This design was run with modified .lib files in place of the original ASAP7 PDK's. Gate delays, capacitances and power were changed (see the excerpt below), so these are not the results of the original ASAP7. The PDK's .lef, .gds and wire RC files are unchanged.

## config.mk

```make
export PLATFORM = asap7
export DESIGN_NAME = rect_fill_ctrl
export DESIGN_NICKNAME = d
export VERILOG_FILES = /design/src/rtl/vga_pkg.sv /design/src/rtl/xy_scan_counter.sv /design/src/rtl/rect_fill_ctrl.sv
export SDC_FILE = /design/constraint.sdc
export NUM_CORES = 1
export LEC_CHECK = 0
export BUFFER_PORTS_ARGS = -buffer_cell BUFx4_ASAP7_75t_R
export CORE_MARGIN = 1
export CORE_UTILIZATION = 54
export CORNER = TC
export CTS_BUF_LIST = BUFx2_ASAP7_75t_R BUFx4_ASAP7_75t_R BUFx8_ASAP7_75t_R
export DETAILED_ROUTE_END_ITERATION = 8
export HOLD_SLACK_MARGIN = 10.0
export PLACE_DENSITY = 0.9
export SYNTH_ARGS = -nofsm -noshare
export SYNTH_HDL_FRONTEND = slang
export SYNTH_SLANG_ARGS = --single-unit
export TC_NLDM_LIB_FILES = /design/modified/asap7sc7p5t_AO_RVT_TT_nldm_211120.lib /design/modified/asap7sc7p5t_INVBUF_RVT_TT_nldm_220122.lib /design/modified/asap7sc7p5t_OA_RVT_TT_nldm_211120.lib /design/modified/asap7sc7p5t_SIMPLE_RVT_TT_nldm_211120.lib /design/modified/asap7sc7p5t_SEQ_RVT_TT_nldm_220123.lib
```

## constraint.sdc

```tcl
# times in ps, capacitances in fF
create_clock -name clk -period 447 [get_ports clk]
set_input_delay 22.35 -clock clk [delete_from_list [all_inputs] [get_ports clk]]
set_output_delay 22.35 -clock clk [all_outputs]
set_load 0.5 [all_outputs]
```

## src/rtl/vga_pkg.sv

```systemverilog
// Shared constants and types for blocks that drive the VGA adapter framebuffer.
package vga_pkg;

    localparam int DEF_XW       = 8;
    localparam int DEF_YW       = 7;
    localparam int DEF_SCREEN_W = 160;
    localparam int DEF_SCREEN_H = 120;
    localparam int DEF_CW       = 3;

    typedef enum logic {
        FILL_SOLID   = 1'b0,
        FILL_OUTLINE = 1'b1
    } fill_mode_e;

    typedef enum logic [1:0] {
        ST_IDLE,
        ST_LOAD,
        ST_SCAN,
        ST_DONE
    } fill_state_e;

    function automatic int clamp_max(input int v, input int hi);
        return (v > hi) ? hi : v;
    endfunction

endpackage

```

## src/rtl/xy_scan_counter.sv

```systemverilog
// Raster-order x/y position counter with init, step and row-wrap, plus
// last-column / last-row flags.
module xy_scan_counter #(
    parameter int XW = 8,
    parameter int YW = 7
) (
    input  logic          clk,
    input  logic          resetb,
    input  logic          init,
    input  logic          step,
    input  logic [XW-1:0] x_first,
    input  logic [YW-1:0] y_first,
    input  logic [XW-1:0] x_last,
    input  logic [YW-1:0] y_last,
    output logic [XW-1:0] x,
    output logic [YW-1:0] y,
    output logic          x_end,
    output logic          y_end
);

    assign x_end = (x == x_last);
    assign y_end = (y == y_last);

    // NOTE: registers use non-blocking assignments so every flop samples the
    // pre-edge values of the others, independent of statement order.
    always_ff @(posedge clk or negedge resetb) begin
        if (!resetb) begin
            x <= '0;
            y <= '0;
        end else if (init) begin
            x <= x_first;
            y <= y_first;
        end else if (step) begin
            if (!x_end) begin
                x <= x + 1'b1;
            end else if (!y_end) begin
                x <= x_first;
                y <= y + 1'b1;
            end
        end
    end

endmodule

```

## src/rtl/rect_fill_ctrl.sv

```systemverilog
// Fills or outlines a clipped rectangle on the VGA framebuffer, one pixel per
// clock, behind a start/busy/done handshake.
module rect_fill_ctrl
    import vga_pkg::*;
#(
    parameter int XW       = DEF_XW,
    parameter int YW       = DEF_YW,
    parameter int SCREEN_W = DEF_SCREEN_W,
    parameter int SCREEN_H = DEF_SCREEN_H,
    parameter int CW       = DEF_CW
) (
    input  logic          clk,
    input  logic          resetb,
    input  logic          start,
    input  logic          mode,
    input  logic [XW-1:0] x0,
    input  logic [XW-1:0] x1,
    input  logic [YW-1:0] y0,
    input  logic [YW-1:0] y1,
    input  logic [CW-1:0] colour_in,
    output logic          busy,
    output logic          done,
    output logic [XW-1:0] x,
    output logic [YW-1:0] y,
    output logic [CW-1:0] colour,
    output logic          plot
);

    fill_state_e   state;
    fill_mode_e    mode_q;
    logic [XW-1:0] bx0, bx1, cx1;
    logic [YW-1:0] by0, by1, cy1;
    logic          empty, x_end, y_end, last_pixel, on_border;
    logic          scan_init, scan_step;

    // Only the far edges need clipping; an off-screen near edge makes the
    // rectangle empty instead.
    assign cx1   = XW'(clamp_max(int'(bx1), SCREEN_W - 1));
    assign cy1   = YW'(clamp_max(int'(by1), SCREEN_H - 1));
    assign empty = (int'(bx0) >= SCREEN_W) || (int'(by0) >= SCREEN_H)
                || (bx0 > cx1) || (by0 > cy1);

    assign scan_init  = (state == ST_LOAD) && !empty;
    assign last_pixel = x_end && y_end;
    assign scan_step  = (state == ST_SCAN) && !last_pixel;

    xy_scan_counter #(
        .XW (XW),
        .YW (YW)
    ) u_scan (
        .clk     (clk),
        .resetb  (resetb),
        .init    (scan_init),
        .step    (scan_step),
        .x_first (bx0),
        .y_first (by0),
        .x_last  (cx1),
        .y_last  (cy1),
        .x       (x),
        .y       (y),
        .x_end   (x_end),
        .y_end   (y_end)
    );

    // Outline mode still walks every interior pixel; it only masks the strobe.
    assign on_border = (x == bx0) || x_end || (y == by0) || y_end;
    assign plot      = (state == ST_SCAN) && ((mode_q == FILL_SOLID) || on_border);

    always_ff @(posedge clk or negedge resetb) begin
        if (!resetb) begin
            state  <= ST_IDLE;
            busy   <= 1'b0;
            done   <= 1'b0;
            mode_q <= FILL_SOLID;
            bx0    <= '0;
            bx1    <= '0;
            by0    <= '0;
            by1    <= '0;
            colour <= '0;
        end else begin
            done <= 1'b0;
            case (state)
                ST_IDLE: begin
                    if (start) begin
                        bx0    <= x0;
                        bx1    <= x1;
                        by0    <= y0;
                        by1    <= y1;
                        mode_q <= fill_mode_e'(mode);
                        colour <= colour_in;
                        busy   <= 1'b1;
                        state  <= ST_LOAD;
                    end
                end
                ST_LOAD: begin
                    if (empty) begin
                        done  <= 1'b1;
                        state <= ST_DONE;
                    end else begin
                        state <= ST_SCAN;
                    end
                end
                ST_SCAN: begin
                    if (last_pixel) begin
                        done  <= 1'b1;
                        state <= ST_DONE;
                    end
                end
                ST_DONE: begin
                    busy  <= 1'b0;
                    state <= ST_IDLE;
                end
                default: begin
                    busy  <= 1'b0;
                    state <= ST_IDLE;
                end
            endcase
        end
    end

endmodule
```

## asap7_excerpts/config.mk

```make
# Excerpt of asap7/config.mk
# A value set with ?= is a default, which the design's own settings replace.
export DONT_USE_CELLS          = *x1p*_ASAP7* *xp*_ASAP7*
export DONT_USE_CELLS          += SDF* ICG*
export IO_PLACER_H             ?= M4
export IO_PLACER_V             ?= M5
export PLACE_DENSITY ?= 0.60
export MIN_ROUTING_LAYER       ?= M2
export MIN_CLK_ROUTING_LAYER   ?= M4
export MAX_ROUTING_LAYER       ?= M7
```

## asap7_excerpts/tech.lef

```lef
# Excerpt of asap7/lef/asap7_tech_1x_201209.lef
LAYER M1
  TYPE ROUTING ;
  DIRECTION VERTICAL ;
  PITCH 0.036 ;
  WIDTH 0.018 ;
END M1
LAYER M2
  TYPE ROUTING ;
  DIRECTION HORIZONTAL ;
  WIDTH 0.018 ;
  PITCH 0.045 0.036 ;
END M2
LAYER M3
  TYPE ROUTING ;
  DIRECTION VERTICAL ;
  PITCH 0.036 ;
  WIDTH 0.018 ;
END M3
LAYER M4
  TYPE ROUTING ;
  DIRECTION HORIZONTAL ;
  PITCH 0.048 ;
  WIDTH 0.024 ;
END M4
LAYER M5
  TYPE ROUTING ;
  DIRECTION VERTICAL ;
  PITCH 0.048 ;
  WIDTH 0.024 ;
END M5
LAYER M6
  TYPE ROUTING ;
  DIRECTION HORIZONTAL ;
  PITCH 0.064 ;
  WIDTH 0.032 ;
END M6
LAYER M7
  TYPE ROUTING ;
  DIRECTION VERTICAL ;
  PITCH 0.064 ;
  WIDTH 0.032 ;
  TYPE ROUTING ;
  DIRECTION VERTICAL ;
END M7
# Excerpt of asap7/lef/asap7sc7p5t_28_R_1x_220121a.lef
SITE asap7sc7p5t
  CLASS CORE ;
  SIZE 0.054 BY 0.270 ;
END asap7sc7p5t
```

## asap7_excerpts/setRC.tcl

```tcl
# Excerpt of asap7/setRC.tcl
# Resistance in kohm and capacitance in fF, per um of wire. Final timing uses extracted values instead.
set_layer_rc -layer M2 -resistance 4.62311E-02 -capacitance 1.84542E-01
set_layer_rc -layer M3 -resistance 3.63251E-02 -capacitance 1.53955E-01
set_layer_rc -layer M4 -resistance 2.03083E-02 -capacitance 1.89434E-01
set_layer_rc -layer M5 -resistance 1.93005E-02 -capacitance 1.71593E-01
set_layer_rc -layer M6 -resistance 1.18619E-02 -capacitance 1.76146E-01
set_layer_rc -layer M7 -resistance 1.25311E-02 -capacitance 1.47030E-01
set_wire_rc -signal -resistance 3.23151E-02 -capacitance 1.73323E-01
set_wire_rc -clock -resistance 5.13971E-02 -capacitance 1.44549E-01
```

## asap7_excerpts/modified/cells.lib

```liberty
/* modified .lib (not the original values) */
/* Excerpt of the modified library that the flow read. Cells: for some kinds of gate, the type with
   the most total area after synthesis of the first run. Some cells of the worst setup path after
   synthesis of the first run are included. Delay tables are given for some arcs of that path, cut
   to the rows and columns near its slews and loads. The other tables are samples, cut to their
   first index points. Units and nominal conditions, the same in each file, are given once. Other
   cells, attributes and tables are omitted. */
/* /design/modified/asap7sc7p5t_AO_RVT_TT_nldm_211120.lib (modified) */
library (asap7sc7p5t_AO_RVT_TT_nldm_211120) {
  delay_model : table_lookup;
  capacitive_load_unit (1,ff);
  leakage_power_unit : "1pW";
  time_unit : "1ps";
  voltage_unit : "1V";
  nom_voltage : 0.7;
  lu_table_template (delay_template_7x7_x1) {
    variable_1 : input_net_transition;
    variable_2 : total_output_net_capacitance;
  }
  power_lut_template (power_template_7x7_x1) {
    variable_1 : input_transition_time;
    variable_2 : total_output_net_capacitance;
  }
  cell (AO21x1_ASAP7_75t_R) {
    area : 0.08748;
    leakage_power () {
      value : 146.813;
    }
    pin (Y) {
      direction : output;
      function : "(A1 * A2) + (B)";
      timing () {
        related_pin : "A2";
        timing_sense : positive_unate;
        timing_type : combinational;
        cell_rise (delay_template_7x7_x1) {
          index_1 ("20, 40, 80");
          index_2 ("0.72, 1.44");
          values ( \
            "31.6224, 36.5135", \
            "37.5988, 42.6189", \
            "45.8737, 50.9665" \
          );
        }
      }
      internal_power () {
        related_pin : "B";
        when : "(!A1 * !A2)";
        rise_power (power_template_7x7_x1) {
          index_1 ("5, 10");
          index_2 ("0.72, 1.44, 2.88");
          values ( \
            "0.107136, 0.111434, 0.114952", \
            "0.102727, 0.106781, 0.110429" \
          );
        }
      }
    }
    pin (A1) {
      direction : input;
      capacitance : 0.489302;
    }
    pin (A2) {
      direction : input;
      capacitance : 0.501618;
    }
    pin (B) {
      direction : input;
      capacitance : 0.502249;
    }
  }
}
/* /design/modified/asap7sc7p5t_INVBUF_RVT_TT_nldm_220122.lib (modified) */
library (asap7sc7p5t_INVBUF_RVT_TT_nldm_211120) {
  lu_table_template (delay_template_7x7_x1) {
    variable_1 : input_net_transition;
    variable_2 : total_output_net_capacitance;
  }
  cell (BUFx2_ASAP7_75t_R) {
    area : 0.0729;
    leakage_power () {
      value : 139.155;
    }
    pin (Y) {
      direction : output;
      function : "A";
      timing () {
        related_pin : "A";
        timing_sense : positive_unate;
        timing_type : combinational;
        cell_fall (delay_template_7x7_x1) {
          index_1 ("10, 20, 40");
          index_2 ("2.88, 5.76, 11.52");
          values ( \
            "19.741, 24.2149, 32.4418", \
            "22.7962, 27.2132, 35.5268", \
            "28.4084, 32.8998, 41.1599" \
          );
        }
      }
    }
    pin (A) {
      direction : input;
      capacitance : 0.528936;
    }
  }
  cell (INVx1_ASAP7_75t_R) {
    area : 0.04374;
    leakage_power () {
      value : 61.9021;
    }
    pin (Y) {
      direction : output;
      function : "!A";
      timing () {
        related_pin : "A";
        timing_sense : negative_unate;
        timing_type : combinational;
        cell_rise (delay_template_7x7_x1) {
          index_1 ("5, 10, 20");
          index_2 ("0.72, 1.44");
          values ( \
            "8.15044, 11.6127", \
            "10.2652, 13.7068", \
            "13.68, 18.0169" \
          );
        }
      }
    }
    pin (A) {
      direction : input;
      capacitance : 0.51454;
    }
  }
}
/* /design/modified/asap7sc7p5t_OA_RVT_TT_nldm_211120.lib (modified) */
library (asap7sc7p5t_OA_RVT_TT_nldm_211120) {
  lu_table_template (delay_template_7x7_x1) {
    variable_1 : input_net_transition;
    variable_2 : total_output_net_capacitance;
  }
  cell (OA21x2_ASAP7_75t_R) {
    area : 0.10206;
    leakage_power () {
      value : 108.471;
    }
    pin (Y) {
      direction : output;
      function : "(A1 * B) + (A2 * B)";
      timing () {
        related_pin : "A1";
        timing_sense : positive_unate;
        timing_type : combinational;
        cell_fall (delay_template_7x7_x1) {
          index_1 ("20, 40");
          index_2 ("2.88, 5.76");
          values ( \
            "29.5574, 35.018", \
            "33.9488, 39.4484" \
          );
        }
      }
    }
    pin (A1) {
      direction : input;
      capacitance : 0.63234;
    }
    pin (A2) {
      direction : input;
      capacitance : 0.666776;
    }
    pin (B) {
      direction : input;
      capacitance : 0.652826;
    }
  }
}
/* /design/modified/asap7sc7p5t_SIMPLE_RVT_TT_nldm_211120.lib (modified) */
library (asap7sc7p5t_SIMPLE_RVT_TT_nldm_211120) {
  lu_table_template (delay_template_7x7_x1) {
    variable_1 : input_net_transition;
    variable_2 : total_output_net_capacitance;
  }
  power_lut_template (power_template_7x7_x1) {
    variable_1 : input_transition_time;
    variable_2 : total_output_net_capacitance;
  }
  cell (AND4x1_ASAP7_75t_R) {
    area : 0.10206;
    leakage_power () {
      value : 68.1746;
    }
    pin (Y) {
      direction : output;
      function : "(A * B * C * D)";
      timing () {
        related_pin : "B";
        timing_sense : positive_unate;
        timing_type : combinational;
        cell_rise (delay_template_7x7_x1) {
          index_1 ("5, 10, 20, 40");
          index_2 ("0.72, 1.44");
          values ( \
            "27.4387, 31.5335", \
            "28.4831, 32.555", \
            "30.621, 34.6831", \
            "34.9227, 39.0326" \
          );
        }
      }
    }
    pin (A) {
      direction : input;
      capacitance : 0.487588;
    }
    pin (B) {
      direction : input;
      capacitance : 0.453067;
    }
    pin (C) {
      direction : input;
      capacitance : 0.450429;
    }
    pin (D) {
      direction : input;
      capacitance : 0.465579;
    }
  }
  cell (MAJx2_ASAP7_75t_R) {
    area : 0.13122;
    leakage_power () {
      value : 208.439;
    }
    pin (Y) {
      direction : output;
      function : "(A * B) + (A * C) + (B * C)";
      timing () {
        related_pin : "A";
        timing_sense : positive_unate;
        timing_type : combinational;
        cell_rise (delay_template_7x7_x1) {
          index_1 ("5, 10, 20");
          index_2 ("1.44, 2.88");
          values ( \
            "30.311, 35.6896", \
            "32.3744, 37.7423", \
            "36.8988, 42.2457" \
          );
        }
      }
    }
    pin (A) {
      direction : input;
      capacitance : 0.585666;
    }
    pin (B) {
      direction : input;
      capacitance : 1.10516;
    }
    pin (C) {
      direction : input;
      capacitance : 0.93983;
    }
  }
  cell (NAND2x1_ASAP7_75t_R) {
    area : 0.08748;
    leakage_power () {
      value : 118.606;
    }
    pin (Y) {
      direction : output;
      function : "(!A) + (!B)";
      timing () {
        related_pin : "B";
        timing_sense : negative_unate;
        timing_type : combinational;
        cell_rise (delay_template_7x7_x1) {
          index_1 ("5, 10, 20, 40");
          index_2 ("2.88, 5.76");
          values ( \
            "18.9051, 31.4193", \
            "20.7561, 33.3455", \
            "24.6901, 37.2239", \
            "32.576, 45.5797" \
          );
        }
      }
    }
    pin (A) {
      direction : input;
      capacitance : 1.0991;
    }
    pin (B) {
      direction : input;
      capacitance : 1.09927;
    }
  }
  cell (NOR2x1_ASAP7_75t_R) {
    area : 0.08748;
    leakage_power () {
      value : 82.0628;
    }
    pin (Y) {
      direction : output;
      function : "(!A * !B)";
      timing () {
        related_pin : "A";
        timing_sense : negative_unate;
        timing_type : combinational;
        cell_rise (delay_template_7x7_x1) {
          index_1 ("5, 10");
          index_2 ("0.72, 1.44, 2.88");
          values ( \
            "12.3449, 16.0767, 23.4285", \
            "14.3448, 18.1061, 25.4961" \
          );
        }
      }
      internal_power () {
        related_pin : "B";
        rise_power (power_template_7x7_x1) {
          index_1 ("5, 10, 20");
          index_2 ("0.72, 1.44, 2.88");
          values ( \
            "0.159657, 0.162786, 0.165034", \
            "0.154595, 0.15941, 0.160745", \
            "0.151119, 0.153685, 0.156535" \
          );
        }
      }
    }
    pin (A) {
      direction : input;
      capacitance : 0.771047;
    }
    pin (B) {
      direction : input;
      capacitance : 0.783229;
    }
  }
  cell (OR3x1_ASAP7_75t_R) {
    area : 0.08748;
    leakage_power () {
      value : 59.2719;
    }
    pin (Y) {
      direction : output;
      function : "(A) + (B) + (C)";
      timing () {
        related_pin : "A";
        timing_sense : positive_unate;
        timing_type : combinational;
        cell_rise (delay_template_7x7_x1) {
          index_1 ("5, 10, 20");
          index_2 ("0.72, 1.44");
          values ( \
            "15.4335, 18.9834", \
            "17.3773, 20.9205", \
            "20.7123, 24.2641" \
          );
        }
      }
    }
    pin (A) {
      direction : input;
      capacitance : 0.461377;
    }
    pin (B) {
      direction : input;
      capacitance : 0.431388;
    }
    pin (C) {
      direction : input;
      capacitance : 0.431611;
    }
  }
  cell (TIEHIx1_ASAP7_75t_R) {
    area : 0.04374;
    leakage_power () {
      value : 0.850528;
    }
    pin (H) {
      direction : output;
      function : "1";
    }
  }
  cell (XOR2x2_ASAP7_75t_R) {
    area : 0.16038;
    leakage_power () {
      value : 313.476;
    }
    pin (Y) {
      direction : output;
      function : "(A * !B) + (!A * B)";
      timing () {
        related_pin : "A";
        timing_sense : positive_unate;
        timing_type : combinational;
        when : "!B";
        cell_rise (delay_template_7x7_x1) {
          index_1 ("5, 10");
          index_2 ("1.44, 2.88");
          values ( \
            "17.9179, 20.9567", \
            "18.8562, 21.893" \
          );
        }
      }
    }
    pin (A) {
      direction : input;
      capacitance : 0.79192;
    }
    pin (B) {
      direction : input;
      capacitance : 0.835947;
    }
  }
}
/* /design/modified/asap7sc7p5t_SEQ_RVT_TT_nldm_220123.lib (modified) */
library (asap7sc7p5t_SEQ_RVT_TT_nldm_220123) {
  lu_table_template (delay_template_7x7) {
    variable_1 : input_net_transition;
    variable_2 : total_output_net_capacitance;
  }
  power_lut_template (passive_power_template_7x1) {
    variable_1 : input_transition_time;
  }
  cell (DFFASRHQNx1_ASAP7_75t_R) {
    area : 0.37908;
    leakage_power () {
      value : 354.923;
    }
    pin (QN) {
      direction : output;
      function : "IQN";
      timing () {
        related_pin : "CLK";
        timing_sense : non_unate;
        timing_type : rising_edge;
        cell_fall (delay_template_7x7) {
          index_1 ("5, 10");
          index_2 ("2.88, 5.76, 11.52");
          values ( \
            "89.3974, 107.258, 136.006", \
            "91.6974, 109.558, 138.312" \
          );
        }
      }
    }
    pin (CLK) {
      direction : input;
      capacitance : 0.509189;
      internal_power () {
        when : "(!D * !RESETN * !SETN * !QN)";
        rise_power (passive_power_template_7x1) {
          index_1 ("5, 10, 20");
          values ( \
            "0.18958, 0.187517, 0.184052" \
          );
        }
      }
    }
    pin (D) {
      direction : input;
      capacitance : 0.617847;
    }
    pin (RESETN) {
      direction : input;
      capacitance : 0.813769;
    }
    pin (SETN) {
      direction : input;
      capacitance : 1.1874;
    }
    ff (IQN,IQNN) {
      clear : "!SETN";
      clocked_on : "CLK";
      next_state : "!D";
      preset : "!RESETN";
    }
  }
}
```

Results with the modified .lib:
**Yosys cells after proc, flatten, opt, wreduce, memory -nomap -nowiden**

Index checks and enable logic that the tools add are counted.

- Flip-flop bits (word level): 53
- Input port bits: 37
- Output and inout bits: 21
- Logic and storage cells: 72

- Add/subtract/negate cells: 2
- $lt $le $gt $ge: 6
- Eq/ne operators: 11
- Muxes and demuxes: 19
- Bitwise gates (word level): 1
- Reduce and logical (&&, ||, !) cells: 22

Operators by type and width:

| cell | number |
|---|---|
| two-way mux 8 bit | 5 |
| two-way mux 7 bit | 5 |
| equality test 8 bit | 2 |
| equality test 7 bit | 2 |
| adder 8 x 1 -> 8 bit, second input constant | 1 |
| >= comparator 8 bit, second input constant | 1 |
| > comparator 8 bit | 1 |
| > comparator 8 bit, second input constant | 1 |
| case mux 2 bit (4 select lines) | 1 |
| AND reduction 2 bit | 4 |
| adder 7 x 1 -> 7 bit, second input constant | 1 |
| >= comparator 7 bit, second input constant | 1 |
| > comparator 7 bit | 1 |
| > comparator 7 bit, second input constant | 1 |
| logical OR 1 bit | 7 |
| != test 2 bit, second input constant | 3 |
| nonzero test 2 bit | 3 |
| equality test 2 bit, second input constant | 2 |
| logical AND 1 bit | 4 |
| two-way mux 1 bit | 4 |
| two-way mux 2 bit | 2 |
| case mux 1 bit (2 select lines) | 2 |
| != test 3 bit, second input constant | 1 |
| AND reduction 3 bit | 1 |
| other kinds (4) | 5 |

**Logic depth before layout (Yosys ltp)**

Gate-level depths: netlist of the first run.

- Depth after elaboration: 9
- Depth in mapped cells: 11
- Depth with buffers taken out: 8

**Modules after synthesis**

A second synthesis of the first run with hierarchy kept.

- Cell total of the unflattened synthesis: 411
- Area, all modules: 55.433 sq um

Modules (own cells, without submodules):

| module | times used | cells an instance | area each (sq um) |
|---|---|---|---|
| rect_fill_ctrl | 1 | 254 | 35.211 |
| xy_scan_counter | 1 | 157 | 20.222 |

**Worst setup path after synthesis of the first run**

OpenSTA, ideal clock, no wires.

- Kind: register to register
- Start point: register bx1[5]
- End point: register u_scan.x[3]
- Setup time: 29.8 ps
- Arrival: 435.2 ps
- Data required time: 417.2 ps
- Path slack: -18.0 ps
- Stages on the path, launching flop included: 10
- Clock period less this slack: 465.0 ps
- Cell sequence: DFFASRHQNx1 > AO21x1 > BUFx2 > BUFx2 > AO221x1 > AO211x2 > OA21x2 > NAND2x1 > AO21x1 > AND4x1

- Word-level cells in the longest chain between the ends: 9
- Elaborated cells between the ends (all ways): 17
- Those cells by class: 2 x order compare; 2 x eq/ne; 4 x mux; 9 x reduce/logical

RTL lines:

| element | RTL line | RTL |
|---|---|---|
| from (decl) | rect_fill_ctrl.sv:31 | `logic [XW-1:0] bx0, bx1, cx1;` |
| from (signal assigned) | rect_fill_ctrl.sv:76 | `bx1 <= '0;` |
| from (signal assigned) | rect_fill_ctrl.sv:86 | `bx1 <= x1;` |
| > comparator 8 bit | vga_pkg.sv:23 | `return (v > hi) ? hi : v;` |
| two-way mux 8 bit * | vga_pkg.sv:23 |  |
| > comparator 8 bit | rect_fill_ctrl.sv:41 | `\|\| (bx0 > cx1) \|\| (by0 > cy1);` |
| logical OR 1 bit (2 in series) | rect_fill_ctrl.sv:41 |  |
| zero test 1 bit | rect_fill_ctrl.sv:43 | `assign scan_init = (state == ST_LOAD) && !empty;` |
| logical AND 1 bit | rect_fill_ctrl.sv:43 |  |
| != test 3 bit (no source line) / nonzero test 2 bit (equally long branches) | - |  |
| AND reduction 2 bit (no source line) | - |  |
| to (signal assigned) | xy_scan_counter.sv:31 | `x <= x_first;` |
| to (signal assigned) | xy_scan_counter.sv:35 | `x <= x + 1'b1;` |
| to (signal assigned) | xy_scan_counter.sv:37 | `x <= x_first;` |
| to (decl) | xy_scan_counter.sv:15 | `output logic [XW-1:0] x,` |

Every way passes the cells marked *; elsewhere a longest branch is shown, timed or not. The select of a mux whose other input is x is not followed.
A chain may end at the register's enable or synchronous reset.

**Worst setup path in the final report of the first run**

- Start point: register bx1[5]
- End point: register u_scan.y[4]

- Word-level cells in the longest chain between the ends: 9
- Elaborated cells between the ends (all ways): 16
- Those cells by class: 2 x order compare; 2 x eq/ne; 2 x mux; 10 x reduce/logical

RTL lines:

| element | RTL line | RTL |
|---|---|---|
| > comparator 8 bit | vga_pkg.sv:23 |  |
| two-way mux 8 bit * | vga_pkg.sv:23 |  |
| > comparator 8 bit | rect_fill_ctrl.sv:41 |  |
| logical OR 1 bit (2 in series) | rect_fill_ctrl.sv:41 |  |
| zero test 1 bit | rect_fill_ctrl.sv:43 |  |
| logical AND 1 bit | rect_fill_ctrl.sv:43 |  |
| != test 2 bit (no source line) / nonzero test 2 bit (equally long branches) | - |  |
| AND reduction 3 bit (no source line) | - |  |
| to (signal assigned) | xy_scan_counter.sv:32 | `y <= y_first;` |
| to (signal assigned) | xy_scan_counter.sv:38 | `y <= y + 1'b1;` |
| to (decl) | xy_scan_counter.sv:16 | `output logic [YW-1:0] y,` |

Every way passes the cells marked *; elsewhere a longest branch is shown, timed or not.

**The excerpt's cells in the synthesized netlist of the first run**

Cells by type:

| cell type | number | area (sq um) |
|---|---|---|
| DFFASRHQNx1 | 53 | 20.091 |
| AO21x1 | 60 | 5.249 |
| NOR2x1 | 39 | 3.412 |
| XOR2x2 | 19 | 3.047 |
| INVx1 | 44 | 1.925 |
| NAND2x1 | 17 | 1.487 |
| OR3x1 | 16 | 1.400 |
| BUFx2 | 19 | 1.385 |
| AND4x1 | 13 | 1.327 |
| OA21x2 | 10 | 1.021 |
| MAJx2 | 1 | 0.131 |
| TIEHIx1 | 1 | 0.044 |
| other types (24) | 104 | 12.349 |
| all cells | 396 | 52.867 |

**Worst setup path after synthesis of the first run, arc by arc**

OpenSTA, ideal clock, no wires.

- Kind: register to register
- Launch clock arrival: 0.0 ps

Arc by arc:

| cell type | pins | edge in and out | input transition (ps) | load capacitance (fF) | cell delay (ps) |
|---|---|---|---|---|---|
| DFFASRHQNx1 | CLK -> QN | rise -> fall | 0.0 | 3.78 | 92.7 |
| AO21x1 | A1 -> Y | fall -> fall | 58.3 | 0.53 | 48.4 |
| BUFx2 | A -> Y | fall -> fall | 14.9 | 5.64 | 25.5 |
| BUFx2 | A -> Y | fall -> fall | 19.8 | 7.96 | 30.3 |
| AO221x1 | B2 -> Y | fall -> fall | 26.3 | 1.60 | 56.2 |
| AO211x2 | C -> Y | fall -> fall | 27.1 | 5.78 | 56.5 |
| OA21x2 | A1 -> Y | fall -> fall | 37.4 | 4.18 | 35.9 |
| NAND2x1 | B -> Y | fall -> rise | 19.7 | 3.10 | 25.6 |
| AO21x1 | A2 -> Y | rise -> rise | 38.5 | 0.45 | 35.3 |
| AND4x1 | B -> Y | rise -> rise | 14.2 | 0.62 | 28.8 |

- Arrival: 435.2 ps
- Data required time: 417.2 ps
- Path slack: -18.0 ps

Results with the modified .lib:
==> run metrics, run 1 <==
Reg2Reg Setup Slack=-10 ps; clock sinks=53; Final Hold Fails=0; Final WS setup=-9.71 ps; failing checks=setup timing; M4 WL post-DR=212 um; actual slew at the worst max-slew pin=212 ps; Final Total Pwr=0.00101 W; CTS tree=done; Max Clock Skew=7.56 ps; core area=95.5 sq um; total CTS buffers=5; WHS=13.3 ps; via count=4,890; Hold Path Sink=bx1[2]$_DFFE_PN0P_; WL M3=774 um; worst-skew pair later-pin latency=55 ps; P&R area growth vs syn=41.0%; FP Rows=36; Worst EP arrival=485 ps; Antenna Nets Post-Route=0; Crit path largest cell delay=90 ps; Leak=61.1 nW; top cells by count, synth=60 x AO21x1, 53 x DFFASRHQNx1, 44 x INVx1; Max stage delay cell, worst path=DFFASRHQNx1; Post-DP Area=65.7 sq um; Filler cells=341; mean post-synth cell area=0.134 sq um; worst r2r src=bx1[5]$_DFFE_PN0P_; DRT iter0 DRCs=149; data required time at the worst endpoint=476 ps; layout cell share with drive strength beyond 1=45.7%; count leader, synth=AO21x1; status=finished, violations left; IO Count=58; top cell type's share of synthesized area=38.0%; H-tree Lvls=2; Pins Over Slew Limit=0; Via density=6.97; CP endpoint kind=flip-flop; Die Area=141 sq um; VDD IR max=4.23 mV; root buffer cell=BUFx2; first-pass GRT wire length=2150 um; die height=11.9 um; Power Density=13,600 mW/mm^2; fmax=2.19 GHz; largest family of logic cells by synthesized area=simple AND/OR/NAND/NOR gates; type of the worst min-delay path=in2reg; sequential share of the synthesized area=38.0%; Die Width=11.9 um; WHS Path Cells=4; RSZ-0062 raised after global routing=true; maximum clock path buffer count=2; Post-Synthesis Cells=396; Period minus WS final=457 ps; post-synth cell types=36; Port Buf Inserts=57; Final GP Congestion=0.615; Finished Cell Area=74.5 sq um; critical-path cell list=AO21x2, BUFx6f, AND3x1, AO21x1, AO221x1, AO31x2, AO21x2, BUFx3, BUFx6f, BUFx3, AO21x1; Setup violations, final=11; pre-CTS setup slack=-0.0886 ps; sequential cell area=20.1 sq um; CP Launch Type=flip-flop; grt ovf=0; routed length on M2=424 um; Max-slew headroom=33.8%; DP HPWL=868 um; router iterations before antenna repair=4; maxcap violations=0; top cell type by total area after synthesis=DFFASRHQNx1; Clock Pin Slew Worst Setup and Hold Paths=53 ps; reg2reg end=u_scan.y[4]$_DFFE_PN0P_; vias in the first global route=4,372; Remaining DRCs=0; Simple-Gate Fraction of Synth Area=22.6%; Multi-input gate area=29.6 sq um; Tot GR Track Use=12.0%; start point of the worst hold path=x1[2]; predominant post-synthesis flop cell=DFFASRHQNx1; Post-Route WL=1470 um; Nets=666; Synth Register Bits=53; largest net degree at the start of global routing=54; R2R cell count=11; adder-cell share of the synthesized area=0.248%; WS Path Type=reg2reg; post-synthesis async set-or-reset flop share=100%; Antenna diodes=0; compound-cell area share of the yosys netlist=22.2%; top cells by area, synth=DFFASRHQNx1 38%, AO21x1 9.9%, NOR2x1 6.5%; post-synthesis xor/xnor area fraction=10.0%; final worst-path cycle share=102%; post-DR wirelength/cell=2.10 um; crit-path max FO=6; Cell Area, Synth=52.9 sq um; Initial Util=55.3%; Synthesis Warnings=1
[critical path: cells and delay by family (launching register included)]
family,cells,cell delay (ps)
compound gates,6,244
flops,1,90
buf+inv,4,72
simple gates,1,24
[kinds of logic after synthesis]
family | Yosys count
other | 1
buffers and inverters | 66
xor gates and xnor gates | 33
adders and majority gates | 1
and+or+nand+nor | 132
AOI/OAI and AO/OA | 110
DFF | 53
[repair_timing]
action	CTS	global route
hold endpoints to repair	87	0
resized for setup	0	14
setup buffers	6	14
cloned	0	2
hold buffers	70	0
pin swaps	4	21
endpoints found under the setup margin	6	16
[layout by cell type, fill, tap and decap left out, types with 3 or more instances in the layout]
cell type	instances
AND4x1	13
OR2x2	8
AOI21x1	5
BUFx4	56
OA211x2	8
NAND2x1	15
OR3x1	16
AND2x2	7
AND2x4	7
INVx1	44
XNOR2x2	14
OAI21x1	7
BUFx3	60
TIEHIx1	53
BUFx6f	8
NOR2x1	39
AO22x1	3
OA21x2	10
BUFx2	76
AO221x1	6
AO21x1	59
OR4x1	9
AND3x1	14
DFFASRHQNx1	53
XOR2x2	19
[metal layers]
layer / up-vias / track usage, %
M7: - / 0
M6: 0 / 0
M5: 2 / 2.79
M4: 69 / 2.63
M3: 538 / 26.5
M2: 2521 / 26.2
M1: 1760 / -
[flip-flops by register name, summed over array words and instances, names as in the netlist]
name	count
busy	1
bx0	8
bx1	8
by0	7
by1	7
colour	3
done	1
mode_q	1
state	2
u_scan.x	8
u_scan.y	7
[worst max path at each step]
stage                     slack [ps]          startpoint                       to
after floorplan                   -6  by1[6]$_DFFE_PN0P_  u_scan.x[2]$_DFFE_PN0P_
after global placement             6  by1[5]$_DFFE_PN0P_  u_scan.x[7]$_DFFE_PN0P_
after detailed placement       -0.09  by0[6]$_DFFE_PN0P_  u_scan.x[7]$_DFFE_PN0P_
after CTS                        0.4  by0[5]$_DFFE_PN0P_  u_scan.x[7]$_DFFE_PN0P_
after global routing             -19  bx1[5]$_DFFE_PN0P_  u_scan.x[3]$_DFFE_PN0P_
final                            -10  bx1[5]$_DFFE_PN0P_  u_scan.y[4]$_DFFE_PN0P_
[power by group]
group          total (W)  internal [W]  switching (W)
clock network  0.0000686     0.0000137      0.0000548
logic           0.000735      0.000401       0.000334
registers       0.000210      0.000159      0.0000513
[per-stage QoR]
stage                     util, %  instances  TNS [ps]
final                        78.0        702     -52.0
after global routing         78.0        702      -190
after CTS                    75.9        686         0
after detailed placement     68.8        602   -0.0886
after global placement       68.8        602         0
after floorplan                 -        448     -27.7
[layout make-up]
type | instances | area share, %
multi-input combinational | 276 | 39.7
sequential | 53 | 27.0
timing repair buffer | 195 | 23.2
tie | 53 | 3.11
tap | 72 | 2.82
inverter | 45 | 2.66
clock inverter | 3 | 1.02
clock buffer | 5 | 0.489
(Power assumes the default switching activity.)
==> run 2: changes to the inputs <==
Settings changed: CORE_ASPECT_RATIO from default to 0.9.
Results with the modified .lib:
==> run 2 against run 1 <==
Compared with the run above:
- the flow still finishes with violations (setup timing)
- combinational power down 2%
- die area about the same
- power decreased by 0.99%
- clock skew shrank 0.71 ps
- cell count decreased by 0.71%
- clock power grew 1%
- worst hold slack got worse by 0.96 ps
- largest power group unchanged
==> run metrics, run 2 (synthesis gave the netlist of run 1 again) <==
H-tree Lvls=2 (unchanged); Worst EP arrival=497 ps (+12 ps); first-pass GRT wire length=2100 um (-2.5%); router iterations before antenna repair=4 (unchanged); total CTS buffers=5 (unchanged); grt ovf=0 (unchanged); critical-path cell list=INVx1, AO21x1, AO22x1, AO221x1, AO31x2, AO21x2, AO21x1, AOI221x1; CTS tree=done; Setup violations, final=15 (+4); WHS Path Cells=4 (unchanged); Die Area=142 sq um (about the same); actual slew at the worst max-slew pin=216 ps (+3.71 ps); Die Width=12.4 um (+4.5%); Levels on crit path=8 (-3); Max-slew headroom=32.6% (-1.2 points); FP Rows=34 (-5.6%); P&R area growth vs syn=40.1%; worst-skew pair later-pin latency=55 ps (about the same); Post-Route WL=1490 um (+0.75%); Post-DP Area=65.5 sq um (-0.27%); biggest regs=bx0 (8), bx1 (8), u_scan.x (8); Most Frequent Cell on Critical Path=AO21x1; RSZ-0062 raised after global routing=true; fmax=2.14 GHz (-2.3%); Clock Pin Slew Worst Setup and Hold Paths=52 ps (about the same); WHS=12.3 ps (-0.961 ps); Antenna diodes=0 (unchanged); DRT iter0 DRCs=131 (-12%); Crit path max-delay family=compound AO/OA/AOI/OAI gates; Leak=60.7 nW (-0.67%); final worst-path cycle share=105% (+2.4 points); Tot GR Track Use=11.7% (-0.27 points); most common cell after layout, fill and taps aside=BUFx2; Final GP Congestion=0.635 (+3.2%); Remaining DRCs=0 (unchanged); data required time at the worst endpoint=477 ps (+2 ps); DP HPWL=870 um (+0.28%); die height=11.4 um (-4.3%); CP Launch Type=flip-flop; Reg2Reg Setup Slack=-20 ps (-11 ps); maximum clock path buffer count=2 (unchanged); Max stage delay cell, worst path=DFFASRHQNx1; failing checks=setup timing; root buffer cell=BUFx2; Final Hold Fails=0 (unchanged); Pins Over Slew Limit=0 (unchanged); Port Buf Inserts=57 (unchanged); Via density=7.01 (+0.66%); largest net degree at the start of global routing=54 (unchanged); IO Count=58 (unchanged); Power Density=13,600 mW/mm^2 (-0.39%); post-DR wirelength/cell=2.13 um (+1.5%); most frequent cells in the layout=75 x BUFx2, 62 x BUFx3, 59 x AO21x1, 56 x BUFx4; layout cell share with drive strength beyond 1=45.5% (-0.25 points); type of the worst min-delay path=in2reg; VDD IR max=4.64 mV (+9.6%); Max Clock Skew=6.84 ps (-0.712 ps); Crit path largest cell delay=111 ps (+21 ps); R2R cell count=8 (-3); core area=95.2 sq um (-0.37%); maxcap violations=0 (unchanged); CP endpoint kind=flip-flop; Antenna Nets Post-Route=0 (unchanged); Finished Cell Area=74.1 sq um (-0.61%); crit-path max FO=7 (+1); Period minus WS final=467 ps (+10.7 ps); WP buf/inv=1 (-3); Initial Util=55.5% (+0.20 points); Nets=665 (-0.15%); clock sinks=53 (unchanged); status=finished, violations left; vias in the first global route=4,355 (-0.39%); WS Path Type=reg2reg; Final WS setup=-20.4 ps (-10.7 ps); via count=4,887 (-0.061%)
## run 2: layer usage
metal | global-route usage (%) | routed length, um | vias to the layer above
M1 | - | - | 1758
M6 | 0 | 0 | 0
M3 | 25.0 | 784 | 502
M4 | 2.41 | 207 | 60
M7 | 0 | 0 | -
M2 | 26.6 | 447 | 2567
M5 | 2.93 | 45 | 0
## run 2: layout make-up
class                           count  area [sq um]
Multi-Input combinational cell    276          29.5
Fill cell                         363          21.1
Sequential cell                    53          20.1
Timing Repair Buffer              194          17.1
Tie cell                           53          2.32
Inverter                           45          1.98
Tap cell                           68          1.98
Clock inverter                      3         0.758
Clock buffer                        5         0.365
## run 2: timing repair
item	in CTS	in global routing
setup buffers	4	16
cloned	0	1
hold buffers	70	0
pin swaps	5	20
gates resized for setup	1	10
endpoints found under the hold margin	87	0
setup endpoints to repair	13	16
## run 2: power by group
part | switching (W) | leakage (nW) | internal, W | total, W
clock | 0.0000558 | 0.939 | 0.0000137 | 0.0000695
combinational | 0.000325 | 48.9 | 0.000395 | 0.000720
sequential | 0.0000552 | 10.9 | 0.000159 | 0.000214
total | 0.000436 | 60.7 | 0.000567 | 0.00100
## run 2: metrics by stage
stage,TNS [ps],total power [W],setup WS [ps],instances,utilization [%]
global placement,0,0.000850,6.42,598,68.8
CTS,-4.85,0.000943,-4.85,680,75.8
finish,-183,0.00100,-20.4,697,77.8
detailed placement,-1.46,0.000865,-0.632,598,68.8
global route,-291,0.00103,-28.1,697,77.8
floorplan,-27.7,0.000720,-6.12,448,-
## run 2: path summary, 6_finish.rpt
kind                                      start                 endpoint
max                          bx0[6]$_DFFE_PN0P_  u_scan.x[7]$_DFFE_PN0P_
min                                colour_in[2]    colour[2]$_DFFE_PN0P_
max reg2reg                  bx0[6]$_DFFE_PN0P_  u_scan.x[7]$_DFFE_PN0P_
min reg2reg                state[0]$_DFFE_PN0P_     state[1]$_DFFE_PN0P_
max in group asynchronous                resetb       by1[1]$_DFFE_PN0P_
min in group asynchronous                resetb       bx0[1]$_DFFE_PN0P_
## run 2: worst min-delay path, delay by kind of cell
kind                   cells  cell delay, ps
buffers and inverters      3              47
AOI/OAI and AO/OA          1              29
==> run 3: changes to the inputs <==
Settings changed: ABC_AREA from default to 1, CORE_UTILIZATION 54 to 60, PLACE_DENSITY 0.9 to 0.94, TNS_END_PERCENT from default to 50.
Clock period 447 ps to 550 ps, I/O delays scaled along.
Results with the modified .lib:
==> run 3 against run 2 <==
Compared with the run above:
- flip-flop and latch count unchanged
- via count fell by 16%
- the flow now finishes without violations
- highest routed layer unchanged
- register-to-register slack improved by 120 ps
- largest power group unchanged
==> run metrics, run 3 <==
Clock Pin Slew Worst Setup and Hold Paths=43 ps (-8 ps); Worst EP arrival=483 ps (-14 ps); start point of the worst hold path=y0[4]; biggest regs=bx0 (8), bx1 (8), u_scan.x (8); crit-path max FO=15 (+8); Synth Register Bits=53 (unchanged); most frequent cells in the layout=57 x BUFx4, 54 x OAI21x1, 53 x INVx1, 53 x DFFASRHQNx1, 53 x TIEHIx1; FP Rows=34 (unchanged); Power Density=11,800 mW/mm^2 (-13%); Setup Total Neg Slack=0 ps (+183 ps); Hold Path Sink=by0[4]$_DFFE_PN0P_; WS Path Type=reg2reg; Period minus WS final=453 ps (-13.9 ps); CTS tree=done; Cell Area, Synth=57.7 sq um (+9.1%); WHS Path Cells=3 (-1); CP endpoint kind=flip-flop; vias in the first global route=3,907 (-10%); first-pass GRT wire length=1780 um (-15%); critical-path cell list=INVx3, OAI21x1, NAND2x1, XOR2x2, NAND2x2, NOR2x2, NAND2x1, OAI21x1, AND2x2, OAI21x1; largest net degree at the start of global routing=54 (unchanged); DRT iter0 DRCs=85 (-35%); Max stage delay cell, worst path=DFFASRHQNx1; worst-skew pair later-pin latency=52 ps (-4 ps); Post-DP Area=66.6 sq um (+1.6%); Finished Cell Area=69.8 sq um (-5.7%); core area=94.2 sq um (-1.0%); VDD IR max=4.18 mV (-9.9%); fmax=2.21 GHz (+3.1%); Post-Route WL=1060 um (-29%); die height=11.3 um (-0.75%); layout cell share with drive strength beyond 1=41.8% (-3.6 points); Antenna diodes=0 (unchanged); WP buf/inv=1 (unchanged); maxcap violations=0 (unchanged); sequential share of the synthesized area=34.8% (-3.2 points); Die Width=12.3 um (-0.76%); Reg2Reg Setup Slack=97 ps (+117 ps); Initial Util=61.2% (+5.7 points); Die Area=139 sq um (-1.5%); Post-CTS Hold Fix Bufs=24 (-66%); final worst-path cycle share=82.4% (-22 points); Leak=52.9 nW (-13%); most common cell after layout, fill and taps aside=BUFx4; Setup violations, final=0 (-15); Post-Synthesis Cells=430 (+8.6%); H-tree Lvls=2 (unchanged); top cells by count, synth=54 x INVx1, 54 x OAI21x1, 53 x DFFASRHQNx1; data required time at the worst endpoint=580 ps (+103 ps); post-DR wirelength/cell=1.64 um (-23%); Pins Over Slew Limit=0 (unchanged); total CTS buffers=5 (unchanged); root buffer cell=BUFx2; via count=4,106 (-16%); cts repair resizes=0 (-1); Nets=612 (-8.0%); post-synthesis async set-or-reset flop share=100% (unchanged); type of the worst min-delay path=in2reg; post-synth cell types=35 (-2.8%); Crit path largest cell delay=114 ps (+2 ps); Final Total Pwr=0.000821 W (-18%); clock sinks=53 (unchanged); DP HPWL=808 um (-7.1%); status=completed; Crit path max-delay family=simple AND/OR/NAND/NOR gates; mean post-synth cell area=0.134 sq um (+0.47%); top cell type's share of synthesized area=34.8% (-3.2 points); Most Frequent Cell on Critical Path=OAI21x1; Synthesis Warnings=1 (unchanged); Via density=6.38 (-9.1%); Final GP Congestion=0.557 (-12%); Antenna Nets Post-Route=0 (unchanged); Tot GR Track Use=9.76% (-2.0 points); Max-slew headroom=31.7% (-0.96 points); P&R area growth vs syn=21.1%; predominant post-synthesis flop cell=DFFASRHQNx1; R2R cell count=10 (+2); router iterations before antenna repair=3 (-1); top cells by area, synth=DFFASRHQNx1 35%, OAI21x1 11%, XOR2x2 7.0%; CP Launch Type=flip-flop; maximum clock path buffer count=2 (unchanged); reg2reg end=u_scan.x[1]$_DFFE_PN0P_; Remaining DRCs=0 (unchanged); Filler cells=460 (+27%); Max Clock Skew=6.43 ps (-0.418 ps); Final Hold Fails=0 (unchanged); IO Count=58 (unchanged); grt ovf=0 (unchanged); post-CTS setup buffers=0 (-4); RSZ-0062 raised after global routing=false; top cell type by total area after synthesis=DFFASRHQNx1; Port Buf Inserts=57 (unchanged); worst r2r src=bx1[6]$_DFFE_PN0P_; actual slew at the worst max-slew pin=219 ps (+3.07 ps)
[run 3: cell types whose count changed after synthesis, sizes merged, moves of 11 or more]
cell,change
AND2,+24
AO21,-34
INV,+31
NAND2,+26
NAND3,+11
NOR2,-24
OAI21,+47
OR3,-13
[run 3: area by class of cell]
cell class | count | area, sq um | share of cell area (%)
Multi-Input combinational cell | 286 | 32.1 | 46.0
Sequential cell | 53 | 20.1 | 28.8
Timing Repair Buffer | 100 | 9.04 | 12.9
Inverter | 76 | 3.72 | 5.32
Tie cell | 53 | 2.32 | 3.32
Tap cell | 68 | 1.98 | 2.84
Clock buffer | 5 | 0.365 | 0.522
Clock inverter | 3 | 0.190 | 0.271
[run 3: worst max path at each step]
stage	cells past startpoint	slack, ps	from	to
2_1_floorplan	13	167	bx1[6]$_DFFE_PN0P_	u_scan.y[6]$_DFFE_PN0P_
3_3_place_gp	10	118	bx1[6]$_DFFE_PN0P_	u_scan.x[1]$_DFFE_PN0P_
3_5_place_dp	10	104	bx1[6]$_DFFE_PN0P_	u_scan.x[5]$_DFFE_PN0P_
4_1_cts	10	100	bx1[6]$_DFFE_PN0P_	u_scan.x[1]$_DFFE_PN0P_
5_1_grt	10	80	bx1[6]$_DFFE_PN0P_	u_scan.x[1]$_DFFE_PN0P_
6_report	10	97	bx1[6]$_DFFE_PN0P_	u_scan.x[1]$_DFFE_PN0P_
[run 3: cell families after synthesis]
logic type | count (synthesis) | share of synthesized area (%)
xor gates and xnor gates | 47 | 13.1
and+or+nand+nor | 136 | 23.4
DFF | 53 | 34.8
buffers and inverters | 90 | 9.40
other | 1 | 0.0758
AOI/OAI and AO/OA | 103 | 19.2
[run 3: worst reg2reg max path: stages, from the launching register on]
cell and delay [ps]:
DFFASRHQNx1 114, INVx3 28, OAI21x1 23, NAND2x1 27, XOR2x2 29, NAND2x2 13
NOR2x2 16, NAND2x1 82, OAI21x1 55, AND2x2 36, OAI21x1 12
[run 3: per-layer routing]
| metal | GRT usage (%) | vias to the layer above | wire (um) |
|---|---|---|---|
| M1 | - | 1593 | - |
| M2 | 22.9 | 2250 | 383 |
| M3 | 19.7 | 216 | 540 |
| M4 | 2.44 | 47 | 89 |
| M5 | 2.77 | 0 | 42 |
| M6 | 0 | 0 | 0 |
| M7 | 0 | - | 0 |
[run 3: power breakdown]
group          switching (W)  internal [W]
logic               0.000296      0.000274
registers          0.0000707      0.000134
clock network      0.0000381    0.00000827
total               0.000405      0.000416
[run 3: stage by stage]
stage / hold WS, ps / setup slack (ps) / utilization [%] / instances
2_1_floorplan: -0.647 / 167 / - / 482
3_3_place_gp: 39.9 / 118 / 70.7 / 599
3_5_place_dp: 40.6 / 104 / 70.7 / 599
4_1_cts: 10.1 / 99.9 / 73.1 / 631
5_1_grt: 10.2 / 79.8 / 74.1 / 644
6_report: 11.2 / 96.6 / 74.1 / 644
